### src/rtl/board_mem_arbiter_if.sv
// Board RAM arbiter bus bundle.
// Groups the requester handshake signals, the read-return path, the RAM-side
// port and the error flags so the arbiter and its environment share one
// connection object.
//   master : requester/RAM environment (drives req/we/addr/wdata/lock,
//            err_clr and the RAM read data)
//   slave  : the arbiter (drives gnt/rvalid/rdata, mem_* and err)
interface board_mem_arbiter_if #(
    parameter int unsigned NREQ = 3,
    parameter int unsigned AW   = 10,
    parameter int unsigned DW   = 3
);
    // Requester side
    logic [NREQ-1:0]    req;
    logic [NREQ-1:0]    we;
    logic [NREQ*AW-1:0] addr;
    logic [NREQ*DW-1:0] wdata;
    logic [NREQ-1:0]    lock;
    logic [NREQ-1:0]    gnt;
    logic [NREQ-1:0]    rvalid;
    logic [DW-1:0]      rdata;

    // RAM side
    logic               mem_en;
    logic               mem_we;
    logic [AW-1:0]      mem_addr;
    logic [DW-1:0]      mem_wdata;
    logic [DW-1:0]      mem_rdata;

    // Error reporting
    logic [1:0]         err;
    logic               err_clr;

    modport master (
        output req, we, addr, wdata, lock, err_clr, mem_rdata,
        input  gnt, rvalid, rdata, mem_en, mem_we, mem_addr, mem_wdata, err
    );

    modport slave (
        input  req, we, addr, wdata, lock, err_clr, mem_rdata,
        output gnt, rvalid, rdata, mem_en, mem_we, mem_addr, mem_wdata, err
    );
endinterface

### src/rtl/board_mem_arbiter.sv
// Board RAM arbiter.
// Shares one single-port 26x26 board RAM (3-bit colour per cell) between the
// VGA scan reader (0), the game logic (1) and the board generator (2).
// Round-robin grant, per-requester read return, an atomic lock for
// read-modify-write sequences with a forced-release timeout, and sticky
// error flags.
//
// Ports:
//   CLOCK    system clock, rising edge
//   RESET_N  asynchronous active-low reset
//   bus      board_mem_arbiter_if.slave:
//              req/we/addr/wdata/lock in, gnt out (combinational, one-hot)
//              rvalid/rdata out (one cycle after a read grant)
//              mem_en/mem_we/mem_addr/mem_wdata out, mem_rdata in (1-cycle RAM)
//              err out ([0] address out of range, [1] lock timeout), err_clr in
//
// Build option:
//   ARB_VGA_PRIORITY_EN  requester 0 wins every cycle it requests (even over a
//                        lock owner); its grants leave the rr pointer alone and
//                        its writes are downgraded to reads with err[0] set.
module board_mem_arbiter #(
    parameter int unsigned NREQ     = 3,
    parameter int unsigned AW       = 10,
    parameter int unsigned DW       = 3,
    parameter int unsigned DEPTH    = 676,
    parameter int unsigned MAX_LOCK = 32
) (
    input  logic                 CLOCK,
    input  logic                 RESET_N,
    board_mem_arbiter_if.slave   bus
);

    localparam int unsigned IW  = (NREQ > 1) ? $clog2(NREQ) : 1;
    localparam int unsigned IW1 = IW + 1;
    localparam int unsigned CW  = $clog2(MAX_LOCK + 1);

    typedef enum logic {
        ST_IDLE   = 1'b0,
        ST_LOCKED = 1'b1
    } state_t;

    // Registered state
    state_t             state;
    logic [IW-1:0]      rr;
    logic [IW-1:0]      owner;
    logic [CW-1:0]      lock_cnt;
    logic               active;
    logic [NREQ-1:0]    rvalid_q;
    logic               rd_oor_q;
    logic [1:0]         err_q;

    // Grant path
    logic               gnt_any_c;
    logic [IW-1:0]      gnt_idx_c;
    logic [NREQ-1:0]    gnt_vec_c;
    logic [IW1-1:0]     rr_sum_c;

    // Granted requester's request fields
    logic               sel_we_c;
    logic               sel_lock_c;
    logic [AW-1:0]      sel_addr_c;
    logic [DW-1:0]      sel_wdata_c;
    logic               in_range_c;
    logic               we_eff_c;
    logic               bad_wr_c;
    logic               new_oor_c;

    // Lock control
    logic               owner_gnt_c;
    logic               rel_norm_c;
    logic               timeout_c;
    logic               release_c;

    // Priority option hooks
    logic               vga_win_c;
    logic               vga_gnt_c;
    logic               owner_vga_c;

    // Successor of a requester index, wrapping modulo NREQ.
    function automatic logic [IW-1:0] next_idx(input logic [IW-1:0] idx);
        return (idx == IW'(NREQ - 1)) ? '0 : idx + IW'(1);
    endfunction

`ifdef ARB_VGA_PRIORITY_EN
    assign vga_win_c   = active && bus.req[0];
    assign vga_gnt_c   = gnt_any_c && (gnt_idx_c == '0);
    assign owner_vga_c = (owner == '0);
`else
    assign vga_win_c   = 1'b0;
    assign vga_gnt_c   = 1'b0;
    assign owner_vga_c = 1'b0;
`endif

    // Grant selection: VGA override, then lock owner, else round-robin from rr.
    always_comb begin
        gnt_any_c = 1'b0;
        gnt_idx_c = rr;
        rr_sum_c  = '0;
        if (vga_win_c) begin
            gnt_any_c = 1'b1;
            gnt_idx_c = '0;
        end else if (active) begin
            if (state == ST_LOCKED) begin
                if (bus.req[owner]) begin
                    gnt_any_c = 1'b1;
                    gnt_idx_c = owner;
                end
            end else begin
                for (int unsigned k = 0; k < NREQ; k++) begin
                    rr_sum_c = {1'b0, rr} + IW1'(k);
                    if (rr_sum_c >= IW1'(NREQ)) begin
                        rr_sum_c = rr_sum_c - IW1'(NREQ);
                    end
                    if (!gnt_any_c && bus.req[IW'(rr_sum_c)]) begin
                        gnt_any_c = 1'b1;
                        gnt_idx_c = IW'(rr_sum_c);
                    end
                end
            end
        end
    end

    // Decode the granted request and drive the RAM port.
    always_comb begin
        sel_we_c    = bus.we[gnt_idx_c];
        sel_lock_c  = bus.lock[gnt_idx_c];
        sel_addr_c  = bus.addr[gnt_idx_c*AW +: AW];
        sel_wdata_c = bus.wdata[gnt_idx_c*DW +: DW];
        in_range_c  = 32'(sel_addr_c) < DEPTH;
        // A VGA write (priority build only) is downgraded to a read.
        we_eff_c    = sel_we_c && !vga_gnt_c;
        bad_wr_c    = sel_we_c && vga_gnt_c;
        new_oor_c   = gnt_any_c && (!in_range_c || bad_wr_c);
        gnt_vec_c   = gnt_any_c ? (NREQ'(1) << gnt_idx_c) : '0;
    end

    assign bus.gnt       = gnt_vec_c;
    assign bus.mem_en    = gnt_any_c && in_range_c;
    assign bus.mem_we    = gnt_any_c && in_range_c && we_eff_c;
    assign bus.mem_addr  = gnt_any_c ? sel_addr_c  : '0;
    assign bus.mem_wdata = gnt_any_c ? sel_wdata_c : '0;

    // Read return: RAM data lands one cycle after the grant; out-of-range
    // reads never touched the RAM, so they return zero.
    assign bus.rvalid = rvalid_q;
    assign bus.rdata  = (|rvalid_q && !rd_oor_q) ? bus.mem_rdata : '0;
    assign bus.err    = err_q;

    // Lock release: owner finishes with lock dropped, walks away, or times out.
    always_comb begin
        owner_gnt_c = gnt_any_c && (gnt_idx_c == owner);
        rel_norm_c  = (owner_gnt_c && !bus.lock[owner]) ||
                      (!bus.req[owner] && !bus.lock[owner]);
        timeout_c   = (state == ST_LOCKED) && !rel_norm_c &&
                      (lock_cnt == CW'(MAX_LOCK - 1));
        release_c   = (state == ST_LOCKED) && (rel_norm_c || timeout_c);
    end

    // State, pointer, lock counter, read-return and error registers.
    always_ff @(posedge CLOCK or negedge RESET_N) begin
        if (!RESET_N) begin
            state    <= ST_IDLE;
            rr       <= '0;
            owner    <= '0;
            lock_cnt <= '0;
            active   <= 1'b0;
            rvalid_q <= '0;
            rd_oor_q <= 1'b0;
            err_q    <= '0;
        end else begin
            // Grants open one edge after reset release.
            active   <= 1'b1;
            rvalid_q <= (gnt_any_c && !we_eff_c) ? gnt_vec_c : '0;
            rd_oor_q <= gnt_any_c && !in_range_c;
            // A new error outranks a simultaneous clear.
            err_q    <= (err_q & ~{2{bus.err_clr}}) | {timeout_c, new_oor_c};

            case (state)
                ST_IDLE: begin
                    if (gnt_any_c) begin
                        if (sel_lock_c) begin
                            state    <= ST_LOCKED;
                            owner    <= gnt_idx_c;
                            lock_cnt <= '0;
                        end
                        if (!vga_gnt_c) begin
                            rr <= next_idx(gnt_idx_c);
                        end
                    end
                end
                ST_LOCKED: begin
                    if (release_c) begin
                        state    <= ST_IDLE;
                        lock_cnt <= '0;
                        if (!owner_vga_c) begin
                            rr <= next_idx(owner);
                        end
                    end else begin
                        lock_cnt <= lock_cnt + CW'(1);
                    end
                end
                default: begin
                    state <= ST_IDLE;
                end
            endcase
        end
    end

endmodule

### src/flat_wrapper.sv
// flat-port wrapper written by rule: the top's interface ports become plain ports
module board_mem_arbiter_flat 
#(
    parameter int unsigned NREQ     = 3,
    parameter int unsigned AW       = 10,
    parameter int unsigned DW       = 3,
    parameter int unsigned DEPTH    = 676,
    parameter int unsigned MAX_LOCK = 32
)
  (CLOCK, RESET_N, bus_req, bus_we, bus_addr, bus_wdata, bus_lock, bus_err_clr, bus_mem_rdata, bus_gnt, bus_rvalid, bus_rdata, bus_mem_en, bus_mem_we, bus_mem_addr, bus_mem_wdata, bus_err);
  board_mem_arbiter_if #(.NREQ(NREQ), .AW(AW), .DW(DW)) bus_i ();
  input  logic CLOCK;
  input  logic RESET_N;
  input wire logic [$bits(bus_i.req)-1:0] bus_req;
  input wire logic [$bits(bus_i.we)-1:0] bus_we;
  input wire logic [$bits(bus_i.addr)-1:0] bus_addr;
  input wire logic [$bits(bus_i.wdata)-1:0] bus_wdata;
  input wire logic [$bits(bus_i.lock)-1:0] bus_lock;
  input wire logic [$bits(bus_i.err_clr)-1:0] bus_err_clr;
  input wire logic [$bits(bus_i.mem_rdata)-1:0] bus_mem_rdata;
  output wire logic [$bits(bus_i.gnt)-1:0] bus_gnt;
  output wire logic [$bits(bus_i.rvalid)-1:0] bus_rvalid;
  output wire logic [$bits(bus_i.rdata)-1:0] bus_rdata;
  output wire logic [$bits(bus_i.mem_en)-1:0] bus_mem_en;
  output wire logic [$bits(bus_i.mem_we)-1:0] bus_mem_we;
  output wire logic [$bits(bus_i.mem_addr)-1:0] bus_mem_addr;
  output wire logic [$bits(bus_i.mem_wdata)-1:0] bus_mem_wdata;
  output wire logic [$bits(bus_i.err)-1:0] bus_err;
  assign bus_i.req = bus_req;
  assign bus_i.we = bus_we;
  assign bus_i.addr = bus_addr;
  assign bus_i.wdata = bus_wdata;
  assign bus_i.lock = bus_lock;
  assign bus_i.err_clr = bus_err_clr;
  assign bus_i.mem_rdata = bus_mem_rdata;
  assign bus_gnt = bus_i.gnt;
  assign bus_rvalid = bus_i.rvalid;
  assign bus_rdata = bus_i.rdata;
  assign bus_mem_en = bus_i.mem_en;
  assign bus_mem_we = bus_i.mem_we;
  assign bus_mem_addr = bus_i.mem_addr;
  assign bus_mem_wdata = bus_i.mem_wdata;
  assign bus_err = bus_i.err;
  board_mem_arbiter #(.NREQ(NREQ), .AW(AW), .DW(DW), .DEPTH(DEPTH), .MAX_LOCK(MAX_LOCK)) u_core (.CLOCK(CLOCK), .RESET_N(RESET_N), .bus(bus_i));
endmodule
### config.mk
export PLATFORM = asap7
export DESIGN_NAME = board_mem_arbiter_flat
export DESIGN_NICKNAME = d
export VERILOG_FILES = /design/src/rtl/board_mem_arbiter_if.sv /design/src/rtl/board_mem_arbiter.sv /design/src/flat_wrapper.sv
export SDC_FILE = /design/constraint.sdc
export NUM_CORES = 1
export LEC_CHECK = 0
export ABC_AREA = 0
export BUFFER_PORTS_ARGS = -buffer_cell BUFx3_ASAP7_75t_R
export CORE_MARGIN = 1
export CORE_UTILIZATION = 52
export CORNER = BC
export DETAILED_ROUTE_END_ITERATION = 8
export GPL_ROUTABILITY_DRIVEN = 0
export GPL_TIMING_DRIVEN = 0
export PLACE_DENSITY = 0.8
export REMOVE_ABC_BUFFERS = 1
export SLEW_MARGIN = 10
export SYNTH_ARGS = -nofsm -noshare
export SYNTH_HDL_FRONTEND = slang
export SYNTH_SLANG_ARGS = --single-unit
### constraint.sdc
# times in ps, capacitances in fF
create_clock -name CLOCK -period 400 [get_ports CLOCK]
set_clock_uncertainty 20 [all_clocks]
set_input_delay 40 -clock CLOCK [delete_from_list [all_inputs] [get_ports CLOCK]]
set_output_delay 40 -clock CLOCK [all_outputs]
set_load 5 [all_outputs]
Word level (Yosys, flattened, before mapping)
Cells that the tools add are included.
W data, S select, Z words.
{"block": "totals", "inputBits": 54, "wordCells": 125, "regBits": 18, "output_inout_bits": 26}
{"block": "classes", "shifts": 3, "n_reduce_logical": 27, "n_addsub": 8, "n_bitwise": 4, "n_mux": 57, "eq_ne": 7, "multipliers": 2, "order_cmp": 9}
{"cell": "$mux W2", "count": 19}
{"cell": "$shiftx A30 B7 Y10", "count": 1}
{"cell": "$mux W1", "count": 20}
{"cell": "$mux W6", "count": 3}
{"cell": "$lt A2 B3 Y1 const B", "count": 5}
{"cell": "$bmux W1 S2", "count": 7}
{"cell": "$logic_and A1 B1 Y1", "count": 13}
{"cell": "$mux W3", "count": 4}
{"cell": "$pmux W6 S2", "count": 1}
{"cell": "$lt A10 B10 Y1 const B", "count": 1}
{"cell": "$mux W10", "count": 1}
{"cell": "$shiftx A9 B5 Y3", "count": 1}
{"cell": "$logic_not A1 Y1", "count": 8}
{"cell": "$add A6 B1 Y6 const B", "count": 1}
{"cell": "$eq A6 B5 Y1 const B", "count": 1}
{"cell": "$ge A3 B2 Y1 const B", "count": 2}
{"cell": "$sub A2 B2 Y2 const B", "count": 3}
{"cell": "$mul A2 B3 Y5 const B", "count": 1}
{"cell": "$add A2 B1 Y2 const B", "count": 2}
{"cell": "$eq A2 B2 Y1 const B", "count": 2}
{"cell": "$mul A2 B2 Y4 const B", "count": 1}
{"cell": "$ne A2 B1 Y1 const B", "count": 2}
{"cell": "$pmux W2 S2", "count": 1}
{"cell": "$reduce_and A2 Y1", "count": 2}
{"cell": "14 further kinds", "count": 15}

Longest topological paths before layout
Gate-level depths: netlist (run 1).
{"block": "logic_depth", "ltp_word": 30, "ltp_mapped": 12, "depth_no_buf": 9}

Worst setup path after synthesis (run 1)
No wires, ideal clock.
{"block": "synth_timing", "path_kind": "reg2out", "from": "register u_core.owner[1]", "to": "output bus_mem_we", "arrival_ps": 266.2, "required_ps": 340.0, "n_path_buf": 2, "stages_incl_launch_ff": 12, "setup_slack_ps": 73.8, "path_cell_list": "DFFASRHQNx1 > BUFx6f > AOI211x1 > NOR2x1 > OAI21x1 > AO22x2 > BUFx6f > AO21x2 > AO22x2 > AO221x1 > AOI22x1 > AND3x2"}
{"block": "synth_via", "elab_chain_len": 10, "elab_cells_between_ends": 15, "cone_classes": "mul (1); order compare (1); shift (1); mux (10); reduce/logical (2)"}
{"element": "start, declared", "line_no": "board_mem_arbiter.sv:45", "rtl": "logic [IW-1:0] owner;"}
{"element": "start signal, assigned", "line_no": "board_mem_arbiter.sv:183", "rtl": "owner <= gnt_idx_c;"}
{"element": "$bmux W1 S2", "line_no": "board_mem_arbiter.sv:104", "rtl": "if (bus.req[owner]) begin"}
{"element": "$mux W1 (not written as such)", "line_no": "board_mem_arbiter.sv:104"}
{"element": "$mux W2", "line_no": "board_mem_arbiter.sv:104"}
{"element": "$mux W2", "line_no": "board_mem_arbiter.sv:103", "rtl": "if (state == ST_LOCKED) begin"}
{"element": "$mux W2", "line_no": "board_mem_arbiter.sv:102", "rtl": "end else if (active) begin"}
{"element": "$mul A2 B3 Y5", "line_no": "board_mem_arbiter.sv:127", "rtl": "sel_addr_c = bus.addr[gnt_idx_c*AW +: AW];"}
{"element": "$shiftx A30 B7 Y10", "line_no": "board_mem_arbiter.sv:127"}
{"element": "$lt A10 B10 Y1", "line_no": "board_mem_arbiter.sv:129", "rtl": "in_range_c = 32'(sel_addr_c) < DEPTH;"}
{"element": "$logic_and A1 B1 Y1", "line_no": "board_mem_arbiter.sv:139", "rtl": "assign bus.mem_we = gnt_any_c && in_range_c && we_eff_c;"}
{"element": "$logic_and A1 B1 Y1 *", "line_no": "board_mem_arbiter.sv:139"}
{"element": "end, declared", "line_no": "flat_wrapper.sv:25", "rtl": "output wire logic [$bits(bus_i.mem_we)-1:0] bus_mem_we;"}
Every way passes the cells marked *; elsewhere a longest branch is shown, timed or not. The select of a mux whose other input is x is not followed.

Worst setup path in the final report (run 1)
{"block": "layout_timing", "from": "register u_core.rr[0]", "to": "output bus_mem_en"}
{"block": "layout_via", "elab_chain_len": 23, "elab_cells_between_ends": 46, "cone_classes": "add/sub (5); mul (1); order compare (4); shift (1); mux (30); reduce/logical (5)"}
{"element": "start, declared", "line_no": "board_mem_arbiter.sv:44", "rtl": "logic [IW-1:0] rr;"}
{"element": "start signal, assigned", "line_no": "board_mem_arbiter.sv:187", "rtl": "rr <= next_idx(gnt_idx_c);"}
{"element": "start signal, assigned", "line_no": "board_mem_arbiter.sv:196", "rtl": "rr <= next_idx(owner);"}
{"element": "$sub A2 B2 Y2 or $ge A2 B2 Y1 (tied branches)", "line_no": "board_mem_arbiter.sv:112, board_mem_arbiter.sv:111"}
{"element": "$mux W2", "line_no": "board_mem_arbiter.sv:111", "rtl": "if (rr_sum_c >= IW1'(NREQ)) begin"}
{"element": "$mux W2", "line_no": "board_mem_arbiter.sv:103"}
{"element": "$mux W2", "line_no": "board_mem_arbiter.sv:102"}
{"element": "$bmux W1 S2", "line_no": "board_mem_arbiter.sv:114", "rtl": "if (!gnt_any_c && bus.req[IW'(rr_sum_c)]) begin"}
{"element": "$mux W1 (not written as such)", "line_no": "board_mem_arbiter.sv:114"}
{"element": "$mux W1", "line_no": "board_mem_arbiter.sv:114"}
{"element": "$mux W1", "line_no": "board_mem_arbiter.sv:103"}
{"element": "[... 7 more ...]"}
{"element": "$logic_and A1 B1 Y1", "line_no": "board_mem_arbiter.sv:114"}
{"element": "$mux W2", "line_no": "board_mem_arbiter.sv:114"}
{"element": "$mux W2", "line_no": "board_mem_arbiter.sv:103"}
{"element": "$mux W2", "line_no": "board_mem_arbiter.sv:102"}
{"element": "$mul A2 B3 Y5", "line_no": "board_mem_arbiter.sv:127"}
{"element": "$shiftx A30 B7 Y10", "line_no": "board_mem_arbiter.sv:127"}
{"element": "$lt A10 B10 Y1", "line_no": "board_mem_arbiter.sv:129"}
{"element": "$logic_and A1 B1 Y1 *", "line_no": "board_mem_arbiter.sv:138", "rtl": "assign bus.mem_en = gnt_any_c && in_range_c;"}
{"element": "end, declared", "line_no": "flat_wrapper.sv:24", "rtl": "output wire logic [$bits(bus_i.mem_en)-1:0] bus_mem_en;"}
Marks and branches as above.

==> results.yml, run 1 <==
status:
  outcome: "completed"
pwr:
  p_clk_share_pct: 4.4
  internal_power_w: 0.000352
  ir_drop_v: 0.00392
  switching_share_pct: 49.1
  combPwrFrac_pct: 80.9
  power_w: 0.000693
  p_leak_nw: 21.9
  p_seq_share_pct: 14.7
  pwr_density_cell_nw_per_um2: 18200
  p_sw_w: 0.000341
detailed_routing:
  drt_iter0_drc: 42
  vias: 2561
  drc_errors: 0
  wl_per_cell_um: 1.66
  m4_length_um: 65
  routed-wl-m3_um: 304
  viasPerCell: 6.43
  wl_um: 662
  final_antenna_net_count: 0
  drt-m2-wl_um: 228
  firstDrtPassIters: 4
grt:
  grt_overflow: 0
  grt_pass1_vias: 2474
  globalRouteTotalUtil_pct: 9.21
  grt_max_degree: 20
  grt_pass1_wl_um: 1060
yosys:
  synthArstFlopShare_pct: 100
  syn_area_um2: 28.4
  synthCells: 239
  ys_seq_area_share_pct: 24.0
  yosys_register_bits: 18
  synth_cell_type_count: 41
  yosys_warnings: 1
  synth_area_per_cell_um2: 0.119
  ys.flop_type: "DFFASRHQNx1"
placement:
  pre_cts_slack_ps: -6.48
  dpl_cell_area_um2: 36.4
  io_buffer_count: 79
  placedCellCount: 379
  dpl.hpwl_um: 527
final_layout:
  multi_input_area_um2: 18.7
  mostFrequentLayoutCell: "BUFx3"
  seqCellArea_um2: 6.82
  finalNetCount: 400
  final_cells: 398
  diodes: 0
  syn_to_final_growth_pct: 34.0
  design_area_um2: 38.1
  fillers: 311
  drive_above_1_share_pct: 46.5
  final_cell_mix: "89 x BUFx3, 33 x INVx1, 32 x AND2x2, 21 x AO21x1, 19 x TIEHIx1"
setup_path:
  crit_path_frequent_cell: "AND2x2"
  cp.required_ps: 340
  rr_startpoint: "u_core.owner[1]"
  crit_path_max_incr_delay_ps: 60
  path_class: "flop to output pin"
  endpoint_kind: "output pin"
  arrival_ps: 332
  r2r_cells: 11
  start_kind: "flop"
  crit_slowest_cell: "DFFASRHQNx1"
  critPathMaxFanout: 14
  path_cells: "AND2x2, OA21x2, AO211x2, AND3x1, AND2x4, AO22x1, AO221x1, AOI22x1, AND2x2, BUFx3"
  rr_endpoint: "u_core.lock_cnt[4]"
  r2r_setup_slack_ps: 74
  worstSetupStartpoint: "u_core.rr[0]"
  cp-endpoint: "bus_mem_en"
die:
  ioPinCount: 80
  die_y_um: 9.39
  coreArea_um2: 53.5
  start_util_pct: 53.1
  row_count: 27
  die_w_um: 9.39
  die-area_um2: 88.2
clock_tree:
  root_buffer: "BUFx2"
  cts_htree_levels: 1
  cts-buffers-inserted: 3
  clk_path_buf_depth: 2
  clk_pin_slew_worst_paths_ps: 22
  tritoncts: "built"
  worstSkewPairLatency_ps: 33
  clock-sinks: 18
sta:
  tightest_slew_ps: 92.2
  slew_violations: 0
  fmax_mhz: 2550
  finalSetupViolCount: 0
  fin_crit_ps: 392
  timing.final.crit_share_pct: 98.0
  worst_slack_ps: 7.85
  rsz0062_at_grt: "false"
  relSlewSlack_pct: 71.2
  hold_viol: 0
min_path:
  min_path_type: "input pin to flop"
job:
  drv_cap: 0
[power by group through the flow]
| stage | clock network, W | logic (W) | registers, W |
|---|---|---|---|
| CTS | 0.0000303 | 0.000548 | 0.000102 |
| global placement | 0 | 0.000504 | 0.000115 |
| detailed placement | 0 | 0.000508 | 0.000115 |
| global route | 0.0000322 | 0.000582 | 0.000103 |
| finish | 0.0000303 | 0.000561 | 0.000102 |
| floorplan | 0 | 0.000409 | 0.000111 |
[through the flow]
stage / setup TNS (ps) / hold WS, ps / util (%)
5_1_grt: 0 / 1.18 / 71.1
3_3_place_gp: -8.05 / 17.4 / 68.0
6_report: 0 / 1.85 / 71.1
2_1_floorplan: 0 / 3.10 / -
3_5_place_dp: -8.72 / 17.8 / 68.0
4_1_cts: 0 / 1.62 / 70.5
[critical path, delay by kind of cell (launching register included)]
family	cells	cell delay [ps]
buf+inv	1	17
simple gates	4	115
compound gates	5	102
flops	1	60
[metal layers]
layer	part of all wire, %	GRT usage (%)	vias up
M7	0	0	-
M6	0	0	0
M5	9.5	4.67	0
M4	9.8	2.70	52
M3	46	18.6	174
M2	34	18.9	1312
M1	-	-	1023
[cells by family (layout without fill, tap and decap cells)]
| kind of cell | count (synthesis) | count (layout) | share of synthesized area, % |
|---|---|---|---|
| simple gates | 94 | 94 | 30.6 |
| compound gates | 79 | 79 | 34.5 |
| buf+inv | 46 | 133 | 10.1 |
| flops | 18 | 18 | 24.0 |
| other cells | 1 | 19 | 0.154 |
| xor+xnor | 1 | 1 | 0.565 |
[registers in the layout, summed over array words and instances, names as in the netlist]
name               cells
u_core.bus.err         2
u_core.bus.rvalid      3
u_core.lock_cnt        6
u_core.rr              2
u_core.state           1
u_core.active          1
u_core.owner           2
u_core.rd_oor_q        1
[cell type report]
cell class / count / share of cell area (%)
tap: 54 / 4.14
sequential: 18 / 17.9
tie: 19 / 2.18
clock buffer: 3 / 0.574
multi-input combinational: 174 / 49.0
timing repair buffer: 95 / 22.0
inverter: 35 / 4.17
[timing repair]
| item | in CTS | in global routing |
|---|---|---|
| setup buffers | 9 | 3 |
| hold buffers | 4 | 0 |
| gates resized for setup | 0 | 0 |
| setup endpoints to repair | 3 | 2 |
| pin swaps | 1 | 1 |
| hold endpoints to repair | 20 | 0 |
[synthesized netlist by cell type, types with 2 or more instances]
cell type     n  area, µm²
BUFx3         3      0.262
AND4x1        2      0.204
AO32x1        2      0.233
INVx1        33       1.44
NAND2x1      13       1.14
AOI211x1      3      0.525
AO22x1       10       1.31
AOI22x1       5      0.729
AO22x2        3      0.437
BUFx2         2      0.146
OAI21x1      11       1.28
AND2x4        3      0.437
AO21x1       21       1.84
AOI221x1      3      0.612
OR3x2         2      0.204
OR4x1         5      0.510
NOR2x1       13       1.14
AND3x2        2      0.204
AND3x1       16       1.40
AND2x2       32       2.80
OA21x2        7      0.714
AOI21x1       4      0.467
OR3x1         2      0.175
OAI22x1       2      0.292
OA31x2        2      0.437
DFFASRHQNx1  18       6.82
BUFx6f        6      0.875
[worst min-delay path by stage]
stage                                 start                   end  slack (ps)  cells after the start
after global routing              bus_we[1]  u_core.bus.rvalid[1]           1                      3
final                           bus_err_clr     u_core.bus.err[1]           2                      3
after global placement    u_core.bus.err[1]     u_core.bus.err[1]          17                      1
after detailed placement  u_core.bus.err[1]     u_core.bus.err[1]          18                      1
after floorplan                     RESET_N         u_core.active           3                      0
after CTS                         bus_we[1]  u_core.bus.rvalid[1]           2                      3
(Power assumes the default switching activity.)
==> run 2: changes to the inputs <==
--- a/constraint.sdc
+++ b/constraint.sdc
@@ -4,3 +4,3 @@
 set_input_delay 40 -clock CLOCK [delete_from_list [all_inputs] [get_ports CLOCK]]
 set_output_delay 40 -clock CLOCK [all_outputs]
-set_load 5 [all_outputs]
+set_load 10 [all_outputs]
==> results.yml, run 2 (synthesis gave the netlist of run 1 again) <==
setup_path:
  crit_slowest_cell: "DFFASRHQNx1"
  critPathMaxFanout: 13
  path_class: "flop to output pin"
  cp.required_ps: 340
  r2r_setup_slack_ps: 75
  crit_path_frequent_cell: "BUFx3"
  crit_path_max_incr_delay_ps: 54
  endpoint_kind: "output pin"
  cp_num_buf_inv: 2
  path_delay_family: "compound AO/OA/AOI/OAI gates"
  start_kind: "flop"
  arrival_ps: 331
  path_cells: "BUFx3, AND4x2, AO221x2, AO22x2, AO21x1, AO22x1, AO221x1, AOI22x1, AND3x2, BUFx3"
sta:
  finalSetupViolCount: 0
  timing.final.crit_share_pct: 97.8
  hold_viol: 0
  rsz0062_at_grt: "false"
  fin_crit_ps: 391
  tns_ps: 0
  relSlewSlack_pct: 71.2
  tightest_slew_ps: 92.1
  slew_violations: 0
  fmax_mhz: 2560
detailed_routing:
  final_antenna_net_count: 0
  m4_length_um: 66
  wl_per_cell_um: 1.67
  viasPerCell: 6.52
  drt_iter0_drc: 57
  routed-wl-m3_um: 309
  drt-m2-wl_um: 229
  wl_um: 669
  firstDrtPassIters: 2
  drc_errors: 0
  vias: 2609
grt:
  grt_overflow: 0
  grt_pass1_vias: 2463
  globalRouteTotalUtil_pct: 9.30
  grt_pass1_wl_um: 1070
  grt_max_degree: 20
clock_tree:
  worstSkewPairLatency_ps: 33
  root_buffer: "BUFx2"
  cts_htree_levels: 1
  clk_path_buf_depth: 2
  tritoncts: "built"
  clk_pin_slew_worst_paths_ps: 20
  clock-sinks: 18
  cts-buffers-inserted: 3
die:
  die-area_um2: 88.2
  die_y_um: 9.39
  ioPinCount: 80
  start_util_pct: 53.1
  coreArea_um2: 53.5
  die_w_um: 9.39
  row_count: 27
pwr:
  pwr_density_cell_nw_per_um2: 19800
  ir_drop_v: 0.00408
  p_leak_nw: 22.0
  power_w: 0.000757
placement:
  io_buffer_count: 79
  dpl.hpwl_um: 527
  dpl_cell_area_um2: 36.4
  placedCellCount: 379
final_layout:
  fin_util_pct: 71.5
  regMostFlops: "u_core.lock_cnt"
  fillers: 314
  syn_to_final_growth_pct: 34.7
  drive_above_1_share_pct: 47.1
  design_area_um2: 38.3
  diodes: 0
  largest_register_ffs: 6
  mostFrequentLayoutCell: "BUFx3"
  final_cells: 400
  finalNetCount: 402
  final_cell_mix: "91 x BUFx3, 33 x INVx1, 32 x AND2x2, 21 x AO21x1, 19 x TIEHIx1"
status:
  outcome: "completed"
min_path:
  min_path_type: "input pin to flop"
job:
  drv_cap: 0
==> run 2: stage by stage <==
stage | hold slack (ps) | setup slack (ps)
after floorplan | 3.10 | 27.2
after global placement | 17.4 | -11.0
after detailed placement | 17.8 | -11.3
after CTS | 1.62 | 5.19
after global routing | 1.18 | 0.945
final | 1.99 | 8.96
==> run 2: report_power, final <==
part / leakage (nW) / total [W] / internal (W) / switching, W
clock network: 0.130 / 0.0000299 / 0.0000103 / 0.0000196
logic: 20.0 / 0.000626 / 0.000270 / 0.000355
registers: 1.92 / 0.000101 / 0.0000783 / 0.0000231
total: 22.0 / 0.000757 / 0.000359 / 0.000398
==> run 2: worst min-delay path: cells and delay by family <==
kind | cells | cell delay, ps
buffers and inverters | 2 | 14
and+or+nand+nor | 1 | 13
==> run 2: worst paths after layout <==
kind,cells past startpoint,endpoint,startpoint
min,3,u_core.bus.rvalid[1],bus_we[1]
max reg2reg,11,u_core.lock_cnt[5],u_core.rr[0]
min reg2reg,1,u_core.bus.err[1],u_core.bus.err[1]
min in group asynchronous,3,u_core.active,RESET_N
max,10,bus_mem_we,u_core.owner[1]
max in group asynchronous,3,u_core.lock_cnt[5],RESET_N
==> run 2: cell type report <==
type	instances	area, µm²	area share (%)
Inverter	35	1.59	4.15
Clock buffer	3	0.219	0.572
Sequential cell	18	6.82	17.8
Tie cell	19	0.831	2.17
Tap cell	54	1.57	4.12
Timing Repair Buffer	97	8.54	22.3
Multi-Input combinational cell	174	18.7	48.8
==> run 2: what timing repair did <==
item	in CTS	in global routing
setup buffers	12	2
hold buffers	4	0
hold endpoints to repair	20	0
gates resized for setup	0	1
setup endpoints to repair	4	2
pin swaps	2	0
==> run 2: routing by layer <==
metal	vias to the layer above	GRT usage [%]	share of wire, %
M1	1027	-	-
M2	1335	19.4	34
M3	185	18.5	46
M4	62	2.70	9.9
M5	0	4.77	9.4
M6	0	0	0
M7	-	0	0
==> run 3: changes to the inputs <==
Settings changed: CORE_UTILIZATION 52 to 55, PLACE_DENSITY 0.8 to 0.95.
Clock period 400 ps to 480 ps, I/O delays scaled along.
==> results.yml, run 3 (synthesis gave the netlist of run 1 again) <==
setup_path:
  path_cells: "INVx1, AND4x2, OA21x2, AOI22x1, AND2x4, AO22x1, AO221x1, AOI22x1, AND3x2, BUFx3"
  path_class: "flop to output pin"
  rr_startpoint: "u_core.state"
  rr_endpoint: "u_core.lock_cnt[4]"
  endpoint_kind: "output pin"
  start_kind: "flop"
  cp_num_buf_inv: 2
  r2r_cells: 9
  critPathMaxFanout: 17
  cp.required_ps: 412
  crit_slowest_cell: "DFFASRHQNx1"
  arrival_ps: 396
  crit_path_max_incr_delay_ps: 73
  path_delay_family: "compound AO/OA/AOI/OAI gates"
  crit_path_frequent_cell: "AOI22x1"
  r2r_setup_slack_ps: 110
sta:
  hold_viol: 0
  finalSetupViolCount: 0
  fmax_mhz: 2150
  timing.final.crit_share_pct: 96.7
  fin_crit_ps: 464
  relSlewSlack_pct: 67.4
  tightest_slew_ps: 104
  worst_slack_ps: 15.6
  rsz0062_at_grt: "false"
  tns_ps: 0
  slew_violations: 0
die:
  coreArea_um2: 50.0
  ioPinCount: 80
  start_util_pct: 56.8
  row_count: 26
  die-area_um2: 84.4
  die_y_um: 9.19
  die_w_um: 9.19
detailed_routing:
  final_antenna_net_count: 0
  vias: 2505
  firstDrtPassIters: 4
  drt-m2-wl_um: 216
  wl_per_cell_um: 1.69
  wl_um: 646
  drt_iter0_drc: 49
  m4_length_um: 65
  viasPerCell: 6.54
  routed-wl-m3_um: 304
  drc_errors: 0
pwr:
  pwr_density_cell_nw_per_um2: 16300
  internal_power_w: 0.000278
  p_clk_share_pct: 5.8
  p_leak_nw: 20.9
  p_seq_share_pct: 15.7
  switching_share_pct: 53.8
  ir_drop_v: 0.00320
  p_sw_w: 0.000324
  combPwrFrac_pct: 78.4
placement:
  pre_cts_slack_ps: 60.6
  io_buffer_count: 79
  dpl.hpwl_um: 539
final_layout:
  syn_to_final_growth_pct: 29.8
  diodes: 0
  finalNetCount: 386
  fillers: 272
  drive_above_1_share_pct: 44.4
  mostFrequentLayoutCell: "BUFx3"
  regMostFlops: "u_core.lock_cnt"
  final_cell_mix: "79 x BUFx3, 33 x INVx1, 32 x AND2x2, 21 x AO21x1, 19 x TIEHIx1"
  largest_register_ffs: 6
  fin_util_pct: 73.7
clock_tree:
  root_buffer: "BUFx2"
  clk_pin_slew_worst_paths_ps: 22
  cts-buffers-inserted: 3
  clock-sinks: 18
  tritoncts: "built"
  cts_resized: 0
  worstSkewPairLatency_ps: 33
  cts_htree_levels: 1
  clk_path_buf_depth: 2
  post_cts.repair.setup_buffers: 0
grt:
  grt_pass1_wl_um: 1060
  grt_max_degree: 20
  grt_pass1_vias: 2396
  grt_overflow: 0
  globalRouteTotalUtil_pct: 9.62
job:
  drv_cap: 0
status:
  outcome: "completed"
min_path:
  min_path_type: "input pin to async pin"
## run 3: cell count changes in the layout (fill, tap and decap cells not counted), sizes merged
cell  previous run  this run
BUF            100        85
## run 3: worst max-delay path by stage
stage,startpoint,to,cells after the start
after floorplan,u_core.state,bus_mem_we,9
after global placement,u_core.state,bus_mem_we,10
after detailed placement,u_core.state,bus_mem_we,10
after CTS,u_core.state,bus_mem_we,10
after global routing,u_core.state,bus_mem_we,10
final,u_core.state,bus_mem_we,10
## run 3: area by class of cell
| type | instances | area [µm²] | area share [%] |
|---|---|---|---|
| Timing Repair Buffer | 81 | 7.06 | 19.1 |
| Tie cell | 19 | 0.831 | 2.25 |
| Inverter | 35 | 1.59 | 4.31 |
| Tap cell | 52 | 1.52 | 4.11 |
| Sequential cell | 18 | 6.82 | 18.5 |
| Multi-Input combinational cell | 174 | 18.7 | 50.6 |
| Clock buffer | 4 | 0.394 | 1.07 |
## run 3: power by group through the flow
stage               sequential (W)  clock [W]  combinational, W
floorplan                0.0000922          0          0.000388
global placement         0.0000954          0          0.000465
detailed placement       0.0000955          0          0.000470
CTS                      0.0000942  0.0000358          0.000471
global route             0.0000961  0.0000375          0.000488
finish                   0.0000947  0.0000351          0.000472
## run 3: per-stage QoR
stage                     hold slack [ps]  power, W  instance area [µm²]  instances
after floorplan                      11.1  0.000480                 27.9        246
after global placement               17.7  0.000561                 36.3        377
after detailed placement             18.9  0.000565                 36.3        377
after CTS                            3.76  0.000601                 36.9        383
after global routing                 2.48  0.000622                 36.9        383
final                                3.79  0.000602                 36.9        383
## run 3: metal layers
metal  vias up  track usage, %  part of all wire (%)
M1         996               -                     -
M2        1263            19.3                    33
M3         180            19.2                    47
M4          66            2.83                    10
M5           0            5.66                   9.1
M6           0               0                     0
M7           -               0                     0
## run 3: worst reg2reg max path, stage delays in order (launching register included)
cell and delay, ps:
DFFASRHQNx1 73, INVx1 36, AND4x2 35, OA21x2 23, AOI22x1 43, AND2x4 40, AO32x1 31, OR2x2 28
OA21x2 21, AOI21x1 10
## run 3: timing repair
item,in CTS,in global routing
endpoints found under the setup margin,0,0
hold buffers,2,0
hold endpoints to repair,19,0
